--- config.mk ---
export PLATFORM = asap7
export DESIGN_NAME = fetch_unit
export DESIGN_NICKNAME = d
export VERILOG_FILES = /design/src/rtl/fetch_pkg.sv /design/src/rtl/fetch_queue.sv /design/src/rtl/fetch_unit.sv
export SDC_FILE = /design/constraint.sdc
export NUM_CORES = 1
export LEC_CHECK = 0
export BUFFER_PORTS_ARGS = -buffer_cell BUFx2_ASAP7_75t_R
export CAP_MARGIN = 20
export CORE_MARGIN = 1.5
export CORE_UTILIZATION = 55
export CORNER = WC
export CTS_BUF_LIST = BUFx8_ASAP7_75t_R
export DETAILED_ROUTE_END_ITERATION = 8
export PLACE_DENSITY = 0.8
export RECOVER_POWER = 25
export SLEW_MARGIN = 30
export SYNTH_ARGS = -nofsm -noshare
export SYNTH_HDL_FRONTEND = slang
export SYNTH_SLANG_ARGS = --single-unit
--- constraint.sdc ---
# times in ps, capacitances in fF
create_clock -name clk -period 560 [get_ports clk]
set_input_delay 56 -clock clk [delete_from_list [all_inputs] [get_ports clk]]
set_output_delay 56 -clock clk [all_outputs]
set_load 2 [all_outputs]
--- src/rtl/fetch_pkg.sv ---
// Shared types and constants for the instruction-fetch stage.
package fetch_pkg;

    localparam int XLEN_DEF    = 32;
    localparam int INSTR_BYTES = 4;

    typedef struct packed {
        logic [XLEN_DEF-1:0] instr;
        logic [XLEN_DEF-1:0] pc;
    } fetch_entry_t;

    function automatic logic [XLEN_DEF-1:0] pc_align(input logic [XLEN_DEF-1:0] pc);
        return {pc[XLEN_DEF-1:2], 2'b00};
    endfunction

endpackage

--- src/rtl/fetch_queue.sv ---
// Generic synchronous FIFO with flush; head is a registered entry (no bypass).
module fetch_queue
    import fetch_pkg::*;
#(
    parameter int  DEPTH   = 4,
    parameter type entry_t = fetch_entry_t
) (
    input  logic                         clk,
    input  logic                         reset,
    input  logic                         push,
    input  entry_t                       push_data,
    input  logic                         pop,
    input  logic                         flush,
    output entry_t                       head,
    output logic                         full,
    output logic                         empty,
    output logic [$clog2(DEPTH+1)-1:0]   count
);

    localparam int AW = $clog2(DEPTH);
    localparam int CW = $clog2(DEPTH+1);

    entry_t          mem [DEPTH];
    logic [AW-1:0]   wr_ptr;
    logic [AW-1:0]   rd_ptr;
    logic            do_push;
    logic            do_pop;

    assign empty   = (count == '0);
    assign full    = (count == CW'(DEPTH));
    assign do_pop  = pop && !empty;
    // A push into a full queue is only taken when the head leaves the same cycle.
    assign do_push = push && (!full || do_pop);
    assign head    = mem[rd_ptr];

    always_ff @(posedge clk) begin
        if (do_push && !flush) begin
            mem[wr_ptr] <= push_data;
        end
    end

    always_ff @(posedge clk) begin
        if (reset || flush) begin
            wr_ptr <= '0;
            rd_ptr <= '0;
            count  <= '0;
        end else begin
            if (do_push) begin
                wr_ptr <= wr_ptr + AW'(1);
            end
            if (do_pop) begin
                rd_ptr <= rd_ptr + AW'(1);
            end
            count <= count + CW'(do_push) - CW'(do_pop);
        end
    end

endmodule

--- src/rtl/fetch_unit.sv ---
// Pipelined instruction fetch with credit-based request issue and redirect flush.
// Optional performance counters are built when FETCH_PERF_CNT_EN is defined.
module fetch_unit
    import fetch_pkg::*;
#(
    parameter int               XLEN     = XLEN_DEF,
    parameter int               DEPTH    = 4,
    parameter logic [XLEN-1:0]  RESET_PC = '0
) (
    input  logic             clk,
    input  logic             reset,
    output logic             imem_req_valid,
    input  logic             imem_req_ready,
    output logic [XLEN-1:0]  imem_req_addr,
    input  logic             imem_rsp_valid,
    input  logic [XLEN-1:0]  imem_rsp_data,
    input  logic             redirect_valid,
    input  logic [XLEN-1:0]  redirect_pc,
    output logic             instr_valid,
    input  logic             instr_ready,
    output logic [XLEN-1:0]  instr,
    output logic [XLEN-1:0]  instr_pc
`ifdef FETCH_PERF_CNT_EN
    ,
    output logic [31:0]      perf_stall_cnt,
    output logic [31:0]      perf_flush_cnt,
    output logic [31:0]      perf_drop_cnt
`endif
);

    localparam int CW = $clog2(DEPTH+1);

    typedef struct packed {
        logic [XLEN-1:0] instr;
        logic [XLEN-1:0] pc;
    } entry_t;

    logic [XLEN-1:0] pc_fetch;
    logic [XLEN-1:0] rsp_pc;
    logic [XLEN-1:0] redirect_target;
    logic [CW-1:0]   outstanding;
    logic [CW-1:0]   discard;
    logic [CW-1:0]   q_count;
    logic [CW:0]     credit_used;
    logic            q_full;
    logic            q_empty;
    logic            issue;
    logic            push;
    logic            pop;
    logic            drop;
    entry_t          q_head;
    entry_t          q_in;

    // Handshakes: a transfer happens on any cycle where valid && ready are both
    // high; valid never depends on ready. Responses have no ready and are always taken.
    assign credit_used     = {1'b0, q_count} + {1'b0, outstanding};
    assign imem_req_valid  = !reset && !redirect_valid && (credit_used < (CW+1)'(DEPTH));
    assign imem_req_addr   = pc_fetch;
    assign issue           = imem_req_valid && imem_req_ready;
    assign redirect_target = redirect_pc & ~XLEN'(INSTR_BYTES - 1);

    // Responses to requests issued before a redirect are counted off by discard.
    assign push = imem_rsp_valid && !redirect_valid && (discard == '0);
    assign drop = imem_rsp_valid && !redirect_valid && (discard != '0);
    assign pop  = instr_valid && instr_ready && !redirect_valid;

    assign q_in        = '{instr: imem_rsp_data, pc: rsp_pc};
    assign instr_valid = !q_empty;
    assign instr       = q_empty ? '0 : q_head.instr;
    assign instr_pc    = q_empty ? '0 : q_head.pc;

    fetch_queue #(
        .DEPTH   (DEPTH),
        .entry_t (entry_t)
    ) u_queue (
        .clk       (clk),
        .reset     (reset),
        .push      (push),
        .push_data (q_in),
        .pop       (pop),
        .flush     (redirect_valid),
        .head      (q_head),
        .full      (q_full),
        .empty     (q_empty),
        .count     (q_count)
    );

    always_ff @(posedge clk) begin
        if (reset) begin
            pc_fetch    <= RESET_PC;
            rsp_pc      <= RESET_PC;
            outstanding <= '0;
            discard     <= '0;
        end else begin
            outstanding <= outstanding + CW'(issue) - CW'(imem_rsp_valid);
            if (redirect_valid) begin
                pc_fetch <= redirect_target;
                rsp_pc   <= redirect_target;
                discard  <= outstanding - CW'(imem_rsp_valid);
            end else begin
                if (issue) begin
                    pc_fetch <= pc_fetch + XLEN'(INSTR_BYTES);
                end
                if (push) begin
                    rsp_pc <= rsp_pc + XLEN'(INSTR_BYTES);
                end
                if (drop) begin
                    discard <= discard - CW'(1);
                end
            end
        end
    end

    always @(posedge clk) begin
        if (!reset) begin
            assert (!(imem_rsp_valid && outstanding == '0));
            assert (!(push && q_full && !pop));
            assert (outstanding <= CW'(DEPTH) && discard <= CW'(DEPTH));
        end
    end

`ifdef FETCH_PERF_CNT_EN
    always_ff @(posedge clk) begin
        if (reset) begin
            perf_stall_cnt <= '0;
            perf_flush_cnt <= '0;
            perf_drop_cnt  <= '0;
        end else begin
            if (instr_ready && !instr_valid && perf_stall_cnt != '1) begin
                perf_stall_cnt <= perf_stall_cnt + 32'd1;
            end
            if (redirect_valid && perf_flush_cnt != '1) begin
                perf_flush_cnt <= perf_flush_cnt + 32'd1;
            end
            if (imem_rsp_valid && (redirect_valid || discard != '0) && perf_drop_cnt != '1) begin
                perf_drop_cnt <= perf_drop_cnt + 32'd1;
            end
        end
    end
`endif

endmodule
==> results of run 1 <==
[critical path: cells and delay by family (launching register included)]
kind                   cells  cell delay (ps)
AOI/OAI and AO/OA          2              105
DFF                        1              131
buffers and inverters      3              118
[cell type report]
cell class	instances	area, µm²	area share
Clock buffer	51	8.92	0.0338
Inverter	194	8.59	0.0325
Tap cell	152	4.43	0.0168
Tie cell	4	0.175	0.000662
Multi-Input combinational cell	1237	122	0.463
Timing Repair inverter	1	0.0583	0.000221
Clock inverter	21	1.11	0.00420
Sequential cell	323	94.3	0.357
Timing Repair Buffer	315	24.4	0.0922
[power by group through the flow]
stage / Clock (mW) / Combinational (mW) / Sequential (mW)
after floorplan: 0 / 0.277 / 0.787
after detailed placement: 0 / 0.310 / 0.796
after global placement: 0 / 0.305 / 0.794
after CTS: 0.443 / 0.320 / 0.779
final: 0.441 / 0.321 / 0.778
after global routing: 0.463 / 0.338 / 0.785
[metrics by stage]
step	hold WS, ps	power [mW]	util	area (µm²)
after floorplan	67.1	1.06	-	239
after global placement	80.6	1.10	0.578	247
after detailed placement	81.4	1.11	0.578	247
after CTS	0.0291	1.54	0.616	263
after global routing	0.110	1.59	0.619	264
final	6.30	1.54	0.619	264
[layout by cell type (no fill, tap or decap), types with 56 or more instances in the layout]
master and n:
AND2x2 158, NAND2x1 212, OA211x2 136, AO21x1 149, INVx1 204, BUFx2 287
OR3x1 56, NOR2x1 103, OA21x2 159, AOI21x1 71, DFFHQNx1 319
[registers in the layout, summed over array words and instances, names as in the netlist, named ones only]
| name | flops |
|---|---|
| rsp_pc | 30 |
| imem_req_addr | 30 |
| u_queue.rd_ptr | 2 |
| u_queue.count | 3 |
| outstanding | 3 |
| u_queue.wr_ptr | 2 |
| discard | 3 |
| u_queue.mem | 248 |
[kinds of logic (layout without fill, tap and decap cells)]
kind of cell,after synthesis,after routing,share of synthesized area
AND/OR/NAND/NOR,642,642,0.243
AO/OA/AOI/OAI,581,581,0.259
buffers and inverters,376,582,0.0945
flip-flops,323,323,0.394
XOR/XNOR,11,11,0.00738
adder cells (fa/ha/maj),3,3,0.00195
other,1,4,0.000183
[cells in the mapped netlist, types with 3 or more instances]
cell type	count	area (µm²)
XNOR2x2	10	1.60
NAND3x1	3	0.481
AND4x1	12	1.22
AOI21x1	71	8.28
DFFHQNx1	323	94.2
AO221x1	11	1.60
OR4x1	23	2.35
OR5x1	10	1.17
OR3x1	56	4.90
INVx1	194	8.49
NAND2x1	212	18.5
BUFx4f	8	0.933
OA21x2	159	16.2
OA211x2	136	15.9
BUFx6f	5	0.729
OAI21x1	20	2.33
AND3x1	33	2.89
AND5x1	8	0.933
BUFx3	7	0.612
NOR2x1	103	9.01
OR2x2	15	1.31
AO32x1	23	2.68
BUFx2	162	11.8
AO21x1	149	13.0
NOR3x1	8	1.28
AND2x2	158	13.8
AO22x1	6	0.787
[routing by layer]
layer	vias to the layer above	share of wire
M1	6840	-
M2	9326	0.37
M3	1119	0.48
M4	148	0.12
M5	2	0.025
M6	0	0
M7	-	0
[how the worst max path moves through the flow]
| stage | slack [ps] | to | from |
|---|---|---|---|
| after floorplan | 24 | outstanding[2] | outstanding[0] |
| after global placement | 64 | outstanding[2] | u_queue.count[0] |
| after detailed placement | 59 | outstanding[2] | outstanding[2] |
| after CTS | -1 | instr[27] | flip-flop |
| after global routing | -3 | instr[28] | flip-flop |
| final | -0.7 | instr[27] | flip-flop |
[timing repair]
item                                    CTS  global route
gates cloned                              1             0
endpoints found under the setup margin   60            56
gates resized for setup                  10            11
pin swaps                                 0            12
setup buffers                             0             4
hold buffers                             84             5
hold endpoints to repair                149             7
==> impl_metrics.json, run 1 <==
{
  "status": "finished, violations left",
  "violations": "setup timing",
  "io_pins": 168,
  "worstPathRequired_ps": 504,
  "ys_async_sr_fraction": 0,
  "clk_pin_slew_worst_paths_ps": 24,
  "max_stage_delay_ps": 131,
  "drc": 0,
  "wirelength_m2_mm": 1.91,
  "crit_chain": "BUFx6f -> BUFx16f -> OA211x2 -> OA21x2 -> BUFx2",
  "rsz0062_at_grt": "true",
  "reg2reg_depth": 6,
  "wl_m3_mm": 2.44,
  "clock_latency_ps": 121,
  "synth_flop_cell": "DFFHQNx1",
  "dr.pass1.iters": 4,
  "num_vias": 17435,
  "track_usage": 0.107,
  "fillerInstances": 2142,
  "n_antenna_cell": 0,
  "cp_max_fo": 68,
  "hp-class": "in -> reg",
  "drt_iter0_drc": 445,
  "timing.rr.end": "u_queue.mem[2][40]",
  "worst_ep_arrival_time_ps": 505,
  "use_m4": 0.0311,
  "cts.sinks": 323,
  "syn_area_um2": 239,
  "via_per_inst": 7.59,
  "final_cells": 2298,
  "cts_tree": "built",
  "numCtsBuffers": 41,
  "p_comb_frac": 0.208,
  "use_m3": 0.220,
  "die-area_um2": 568,
  "route.detailed.wl_per_inst_um": 2.22,
  "p_leak_nw": 3500,
  "clk_path_buf_depth": 3,
  "dr_wl_m4_um": 621,
  "regToRegSetupSlack_ps": 55,
  "clockRootBuffer": "BUFx8",
  "yosysWarnings": 1,
  "fin_worst_skew_ps": 8.62,
  "fin_crit_sh": 1.00,
  "synth-seq-cells": 323,
  "synth_cell_types": 36,
  "power.density_mw_per_mm2": 5830,
  "reg2reg_from": "discard[2]",
  "seqPwrFrac": 0.506,
  "ys_seq_area_frac": 0.394,
  "cp-end-kind": "output pin",
  "tns_ps": -1.28,
  "dp_hpwl_mm": 3.32,
  "grt-busiest-layer": "M2",
  "setup_slack_ps": -0.723,
  "min_from": "redirect_pc[23]",
  "pre_cts_slack_ps": 58.8,
  "critPathKind": "reg -> out",
  "start_util": 0.560,
  "final_nets": 2188,
  "fmaxAchievable_mhz": 1780,
  "grt_pass1_vias": 15967,
  "hold_viol": 0,
  "synth_cells": 1937,
  "row_count": 76,
  "dpl.cell_count": 2132,
  "crit_slowest_cell": "DFFHQNx3",
  "grt_max_degree": 70,
  "io_buffers": 161,
  "maxSlewHeadroom": 0.395,
  "startpoint_type": "flip-flop",
  "setup_viol": 3,
  "drv_slew": 0,
  "min_period_ps": 561,
  "p_sw_mw": 0.396,
  "grt_pass1_wl_mm": 8.02,
  "gr-total-overflow": 0,
  "ant_nets": 0,
  "intPower_mw": 1.14,
  "worst_slew_pin_slew_ps": 194,
  "synth_area_per_cell_um2": 0.123,
  "m2_usage": 0.249,
  "drive_gt1_frac": 0.404,
  "globalplace.congestion": 0.568,
  "hold_depth": 4,
  "core_area_um2": 427,
  "cap_violations": 0,
  "die_w_um": 23.8,
  "die_y_um": 23.8,
  "vdd_ir_drop_max_mv": 3.49,
  "whs_endpoint": "imem_req_addr[23]",
  "h-tree-depth": 2,
  "p_sw_frac": 0.257,
  "drt-total-wl_mm": 5.10,
  "pwr-share-clk": 0.286,
  "area_growth_pct": 10.6
}
Power figures use the tool's default switching activity.
==> run 2: changes to the inputs <==
--- a/config.mk
+++ b/config.mk
@@ -17,4 +17,6 @@
 export SLEW_MARGIN = 30
 export SYNTH_ARGS = -nofsm -noshare
 export SYNTH_HDL_FRONTEND = slang
+export SYNTH_HIERARCHICAL = 1
+export SYNTH_MINIMUM_KEEP_SIZE = 0
 export SYNTH_SLANG_ARGS = --single-unit
==> impl_metrics.json, run 2 <==
{
  "die_y_um": 24.3,
  "route.detailed.wl_per_inst_um": 2.28,
  "largest_register": "u_queue/mem",
  "io_pins": 168,
  "crit_chain": "AND3x1 -> INVx2 -> AND3x1 -> OR4x1 -> BUFx8 -> AND3x1 -> AO21x1",
  "cts_tree": "built",
  "rsz0062_at_grt": "true",
  "drt_iter0_drc": 383,
  "fillerInstances": 2235,
  "drc": 0,
  "die-area_um2": 592,
  "row_count": 78,
  "cp_max_fo": 69,
  "worst_slew_pin_slew_ps": 194,
  "via_per_inst": 7.62,
  "core_area_um2": 448,
  "grt_pass1_wl_mm": 8.63,
  "maxSlewHeadroom": 0.393,
  "die_w_um": 24.3,
  "dp_hpwl_mm": 3.51,
  "area_growth_pct": 11.4,
  "largest_reg_flops": 256,
  "cp-end-kind": "flip-flop",
  "setup_slack_ps": -14.6,
  "final_common_cell": "DFFHQNx1",
  "fmaxAchievable_mhz": 1740,
  "setup_viol": 26,
  "status": "finished, violations left",
  "vdd_ir_drop_max_mv": 2.51,
  "final_cell_mix": "328 x DFFHQNx1, 292 x INVx1, 287 x AO21x1, 274 x BUFx2",
  "worstPathRequired_ps": 657,
  "crit_family": "simple AND/OR/NAND/NOR gates",
  "h-tree-depth": 2,
  "startpoint_type": "flip-flop",
  "max_stage_delay_ps": 97,
  "clock_latency_ps": 120,
  "grt_pass1_vias": 17167,
  "ant_nets": 0,
  "power.density_mw_per_mm2": 5330,
  "globalplace.congestion": 0.564,
  "fin_worst_skew_ps": 8.46,
  "synth_area_per_cell_um2": 0.121,
  "synth_cells": 2072,
  "final_nets": 2361,
  "multi_input_area_um2": 125,
  "grt_max_degree": 83,
  "cap_violations": 0,
  "clockRootBuffer": "BUFx8",
  "p_sw_mw": 0.374,
  "p_sw_frac": 0.251,
  "clk_path_buf_depth": 3,
  "seqPwrFrac": 0.485,
  "clk_pin_slew_worst_paths_ps": 22,
  "intPower_mw": 1.11,
  "dr.pass1.iters": 5,
  "start_util": 0.559,
  "min_period_ps": 575,
  "syn_area_um2": 250,
  "critPathKind": "reg -> reg",
  "num_vias": 18835,
  "io_buffers": 163,
  "violations": "setup timing",
  "tns_ps": -183,
  "p_comb_frac": 0.223,
  "pwr-share-clk": 0.292,
  "ff_latch_area_um2": 96.6,
  "holdWs_ps": 6.24,
  "cts.sinks": 331,
  "n_antenna_cell": 0,
  "drive_gt1_frac": 0.336,
  "drv_slew": 0,
  "numCtsBuffers": 41,
  "cp_num_buf_inv": 2,
  "yosysWarnings": 33,
  "hp-class": "in -> reg",
  "p_leak_nw": 3930,
  "track_usage": 0.109,
  "hold_viol": 0,
  "cp_common_cell": "AND3x1",
  "crit_slowest_cell": "BUFx8",
  "drt-total-wl_mm": 5.63,
  "fin_crit_sh": 1.03,
  "worst_ep_arrival_time_ps": 672,
  "gr-total-overflow": 0,
  "pre_cts_slack_ps": 7.87
}
==> run 2: metal layers <==
metal  GRT usage  vias to the layer above  wire length, µm
M4        0.0287                      138              714
M1             -                     7322                -
M2         0.260                    10041             2080
M3         0.221                     1334             2700
M6             0                        0                0
M7             0                        -                0
M5        0.0203                        0              129
==> run 2: worst paths after layout <==
check | slack [ps] | start | cells past startpoint | end
min reg2reg | 98 | u_queue/mem[2][24] | 2 | u_queue/mem[2][24]
max reg2reg | -15 | u_queue/count[1] | 7 | u_queue/mem[2][38]
min | 6 | redirect_pc[5] | 3 | imem_req_addr[5]
max | -15 | u_queue/count[1] | 7 | u_queue/mem[2][38]
==> run 2: tightest hold or removal path, stage by stage <==
cell    delay [ps]
BUFx2           25
AO32x1          29
OA21x2          35
==> run 2: layout make-up <==
class / instances / share of cell area
clock buffers: 50 / 0.0313
clock inverters: 20 / 0.00340
inverters: 281 / 0.0444
multi-input cells: 1283 / 0.448
flip-flops and latches: 331 / 0.346
well taps: 156 / 0.0163
tie cells: 10 / 0.00157
repair buffers: 341 / 0.109
==> run 2: what timing repair did <==
item / 4_1_cts / 5_1_grt
pin swaps: 0 / 11
gates cloned: 0 / 6
setup buffers: 4 / 5
hold buffers: 83 / 3
endpoints found under the hold margin: 123 / 3
resized for setup: 15 / 49
setup endpoints to repair: 59 / 58
==> run 2: per-stage QoR <==
| step | power [mW] | cell area, µm² | util | std cells |
|---|---|---|---|---|
| floorplan | 1.02 | 251 | - | 2081 |
| finish | 1.49 | 279 | 0.623 | 2472 |
| global route | 1.53 | 279 | 0.623 | 2472 |
| global placement | 1.05 | 258 | 0.575 | 2297 |
| CTS | 1.49 | 276 | 0.615 | 2458 |
| detailed placement | 1.06 | 259 | 0.578 | 2301 |
==> run 2: power groups by stage <==
stage	clock network [mW]	registers, mW	logic, mW
2_1_floorplan	0	0.737	0.280
3_3_place_gp	0	0.739	0.315
3_5_place_dp	0	0.741	0.321
4_1_cts	0.436	0.722	0.331
5_1_grt	0.454	0.726	0.348
6_report	0.434	0.722	0.332
==> run 3: changes to the inputs <==
--- a/config.mk
+++ b/config.mk
@@ -12,11 +12,12 @@
 export CORNER = WC
 export CTS_BUF_LIST = BUFx8_ASAP7_75t_R
 export DETAILED_ROUTE_END_ITERATION = 8
+export MAX_ROUTING_LAYER = M5
 export PLACE_DENSITY = 0.8
 export RECOVER_POWER = 25
-export SLEW_MARGIN = 30
 export SYNTH_ARGS = -nofsm -noshare
 export SYNTH_HDL_FRONTEND = slang
 export SYNTH_HIERARCHICAL = 1
 export SYNTH_MINIMUM_KEEP_SIZE = 0
 export SYNTH_SLANG_ARGS = --single-unit
+export TNS_END_PERCENT = 50
==> impl_metrics.json, run 3 (synthesis results as in run 2) <==
{
  "max_stage_delay_ps": 121,
  "n_antenna_cell": 0,
  "setup_slack_ps": -0.381,
  "rsz0062_at_grt": "true",
  "route.detailed.wl_per_inst_um": 2.31,
  "tns_ps": -0.742,
  "largest_reg_flops": 256,
  "cts_tree": "built",
  "worst_slew_pin_slew_ps": 241,
  "p_leak_nw": 4090,
  "drt-total-wl_mm": 5.74,
  "reg2reg_from": "u_queue/count[1]",
  "place_area_um2": 258,
  "hp-class": "in -> reg",
  "gr-total-overflow": 0,
  "crit_chain": "BUFx6f -> BUFx12f -> BUFx12f -> OA211x2 -> AO21x1 -> AND2x2 -> BUFx6f",
  "power.density_mw_per_mm2": 5250,
  "timing.rr.end": "u_queue/mem[1][35]",
  "fmaxAchievable_mhz": 1780,
  "die_w_um": 24.3,
  "clk_pin_slew_worst_paths_ps": 23,
  "dp_hpwl_mm": 3.54,
  "die-area_um2": 592,
  "fin_crit_sh": 1.00,
  "core_area_um2": 448,
  "vdd_ir_drop_max_mv": 3.14,
  "multi_input_area_um2": 125,
  "io_buffers": 163,
  "dr.pass1.iters": 4,
  "hold_viol": 0,
  "drv_slew": 0,
  "final_cell_mix": "328 x DFFHQNx1, 296 x INVx1, 287 x AO21x1, 249 x BUFx2, 161 x OA21x2",
  "min_from": "imem_rsp_data[28]",
  "die_y_um": 24.3,
  "io_pins": 168,
  "clk_path_buf_depth": 3,
  "reg2reg_depth": 7,
  "whs_endpoint": "u_queue/mem[0][60]",
  "area_growth_pct": 13.2,
  "clock_latency_ps": 120,
  "regToRegSetupSlack_ps": 7,
  "final_cell_area_um2": 283,
  "crit_slowest_cell": "DFFHQNx3",
  "final_common_cell": "DFFHQNx1",
  "grt_pass1_vias": 17139,
  "cts.sinks": 331,
  "h-tree-depth": 2,
  "worst_ep_arrival_time_ps": 504,
  "start_util": 0.559,
  "ant_nets": 0,
  "status": "finished, violations left",
  "clockRootBuffer": "BUFx8",
  "drt_iter0_drc": 452,
  "fillerInstances": 2167,
  "maxSlewHeadroom": 0.247,
  "critPathKind": "reg -> out",
  "grt_pass1_wl_mm": 8.66,
  "cap_violations": 0,
  "violations": "setup timing",
  "cp-end-kind": "output pin",
  "track_usage": 0.143,
  "worstPathRequired_ps": 504,
  "num_vias": 18884,
  "drive_gt1_frac": 0.341,
  "final_nets": 2378,
  "ff_latch_area_um2": 96.6,
  "setup_viol": 3,
  "hold_depth": 3,
  "min_period_ps": 560,
  "largest_register": "u_queue/mem",
  "globalplace.congestion": 0.618,
  "via_per_inst": 7.58,
  "startpoint_type": "flip-flop",
  "numCtsBuffers": 42,
  "fin_worst_skew_ps": 8.35,
  "grt_max_degree": 83,
  "row_count": 78,
  "cp_max_fo": 8,
  "drc": 0
}
[run 3: changes by cell type in the layout (fill, tap and decap cells not counted), sizes merged]
cell     change
INV          +4
BUF         +14
CKINVDC      +1
[run 3: critical path: cells and delay by family (launching register included)]
family          cells  cell delay [ps]
compound gates      2               85
buf+inv             4              139
flops               1              121
simple gates        1               32
[run 3: stage by stage]
step	instances	total power, mW	hold slack, ps	setup WS [ps]	utilization
6_report	2491	1.49	5.97	-0.381	0.633
5_1_grt	2491	1.53	0.164	-14.7	0.633
4_1_cts	2464	1.48	0.0432	-9.88	0.615
3_5_place_dp	2300	1.06	96.6	12.9	0.576
3_3_place_gp	2300	1.05	96.4	21.4	0.576
2_1_floorplan	2081	1.02	67.1	-13.9	-
[run 3: layer usage]
layer,GRT usage,routed length (µm),vias up
M6,-,0,0
M5,0.0221,136,0
M4,0.0257,689,133
M3,0.226,2760,1344
M2,0.260,2160,10047
M7,-,0,-
M1,-,-,7360
[run 3: area by class of cell]
cell class / instances / area share
Multi-Input combinational cell: 1283 / 0.441
Tie cell: 10 / 0.00154
Timing Repair Buffer: 357 / 0.122
Inverter: 281 / 0.0437
Sequential cell: 331 / 0.341
Clock inverter: 25 / 0.00509
Tap cell: 156 / 0.0160
Clock buffer: 48 / 0.0296
[run 3: how the worst max path moves through the flow]
stage / depth (start not counted) / to / start / slack, ps
5_1_grt: 7 / instr_pc[13] / flip-flop / -15
3_3_place_gp: 7 / u_queue/mem[1][37] / u_queue/count[1] / 21
6_report: 7 / instr[7] / flip-flop / -0.4
4_1_cts: 5 / instr_pc[26] / flip-flop / -10
3_5_place_dp: 7 / u_queue/mem[2][39] / u_queue/count[1] / 13
2_1_floorplan: 11 / outstanding[2] / outstanding[1] / -14
[run 3: what timing repair did]
action | in CTS | in global routing
resized for setup | 22 | 135
setup buffers | 2 | 8
hold buffers | 88 | 5
endpoints found under the hold margin | 129 | 5
cloned | 1 | 15
pin swaps | 2 | 26
setup endpoints to repair | 64 | 167
[run 3: where the power goes]
| part | internal, mW | total (mW) | switching [mW] |
|---|---|---|---|
| Sequential | 0.666 | 0.723 | 0.0560 |
| Clock | 0.234 | 0.431 | 0.197 |
| Combinational | 0.204 | 0.334 | 0.127 |
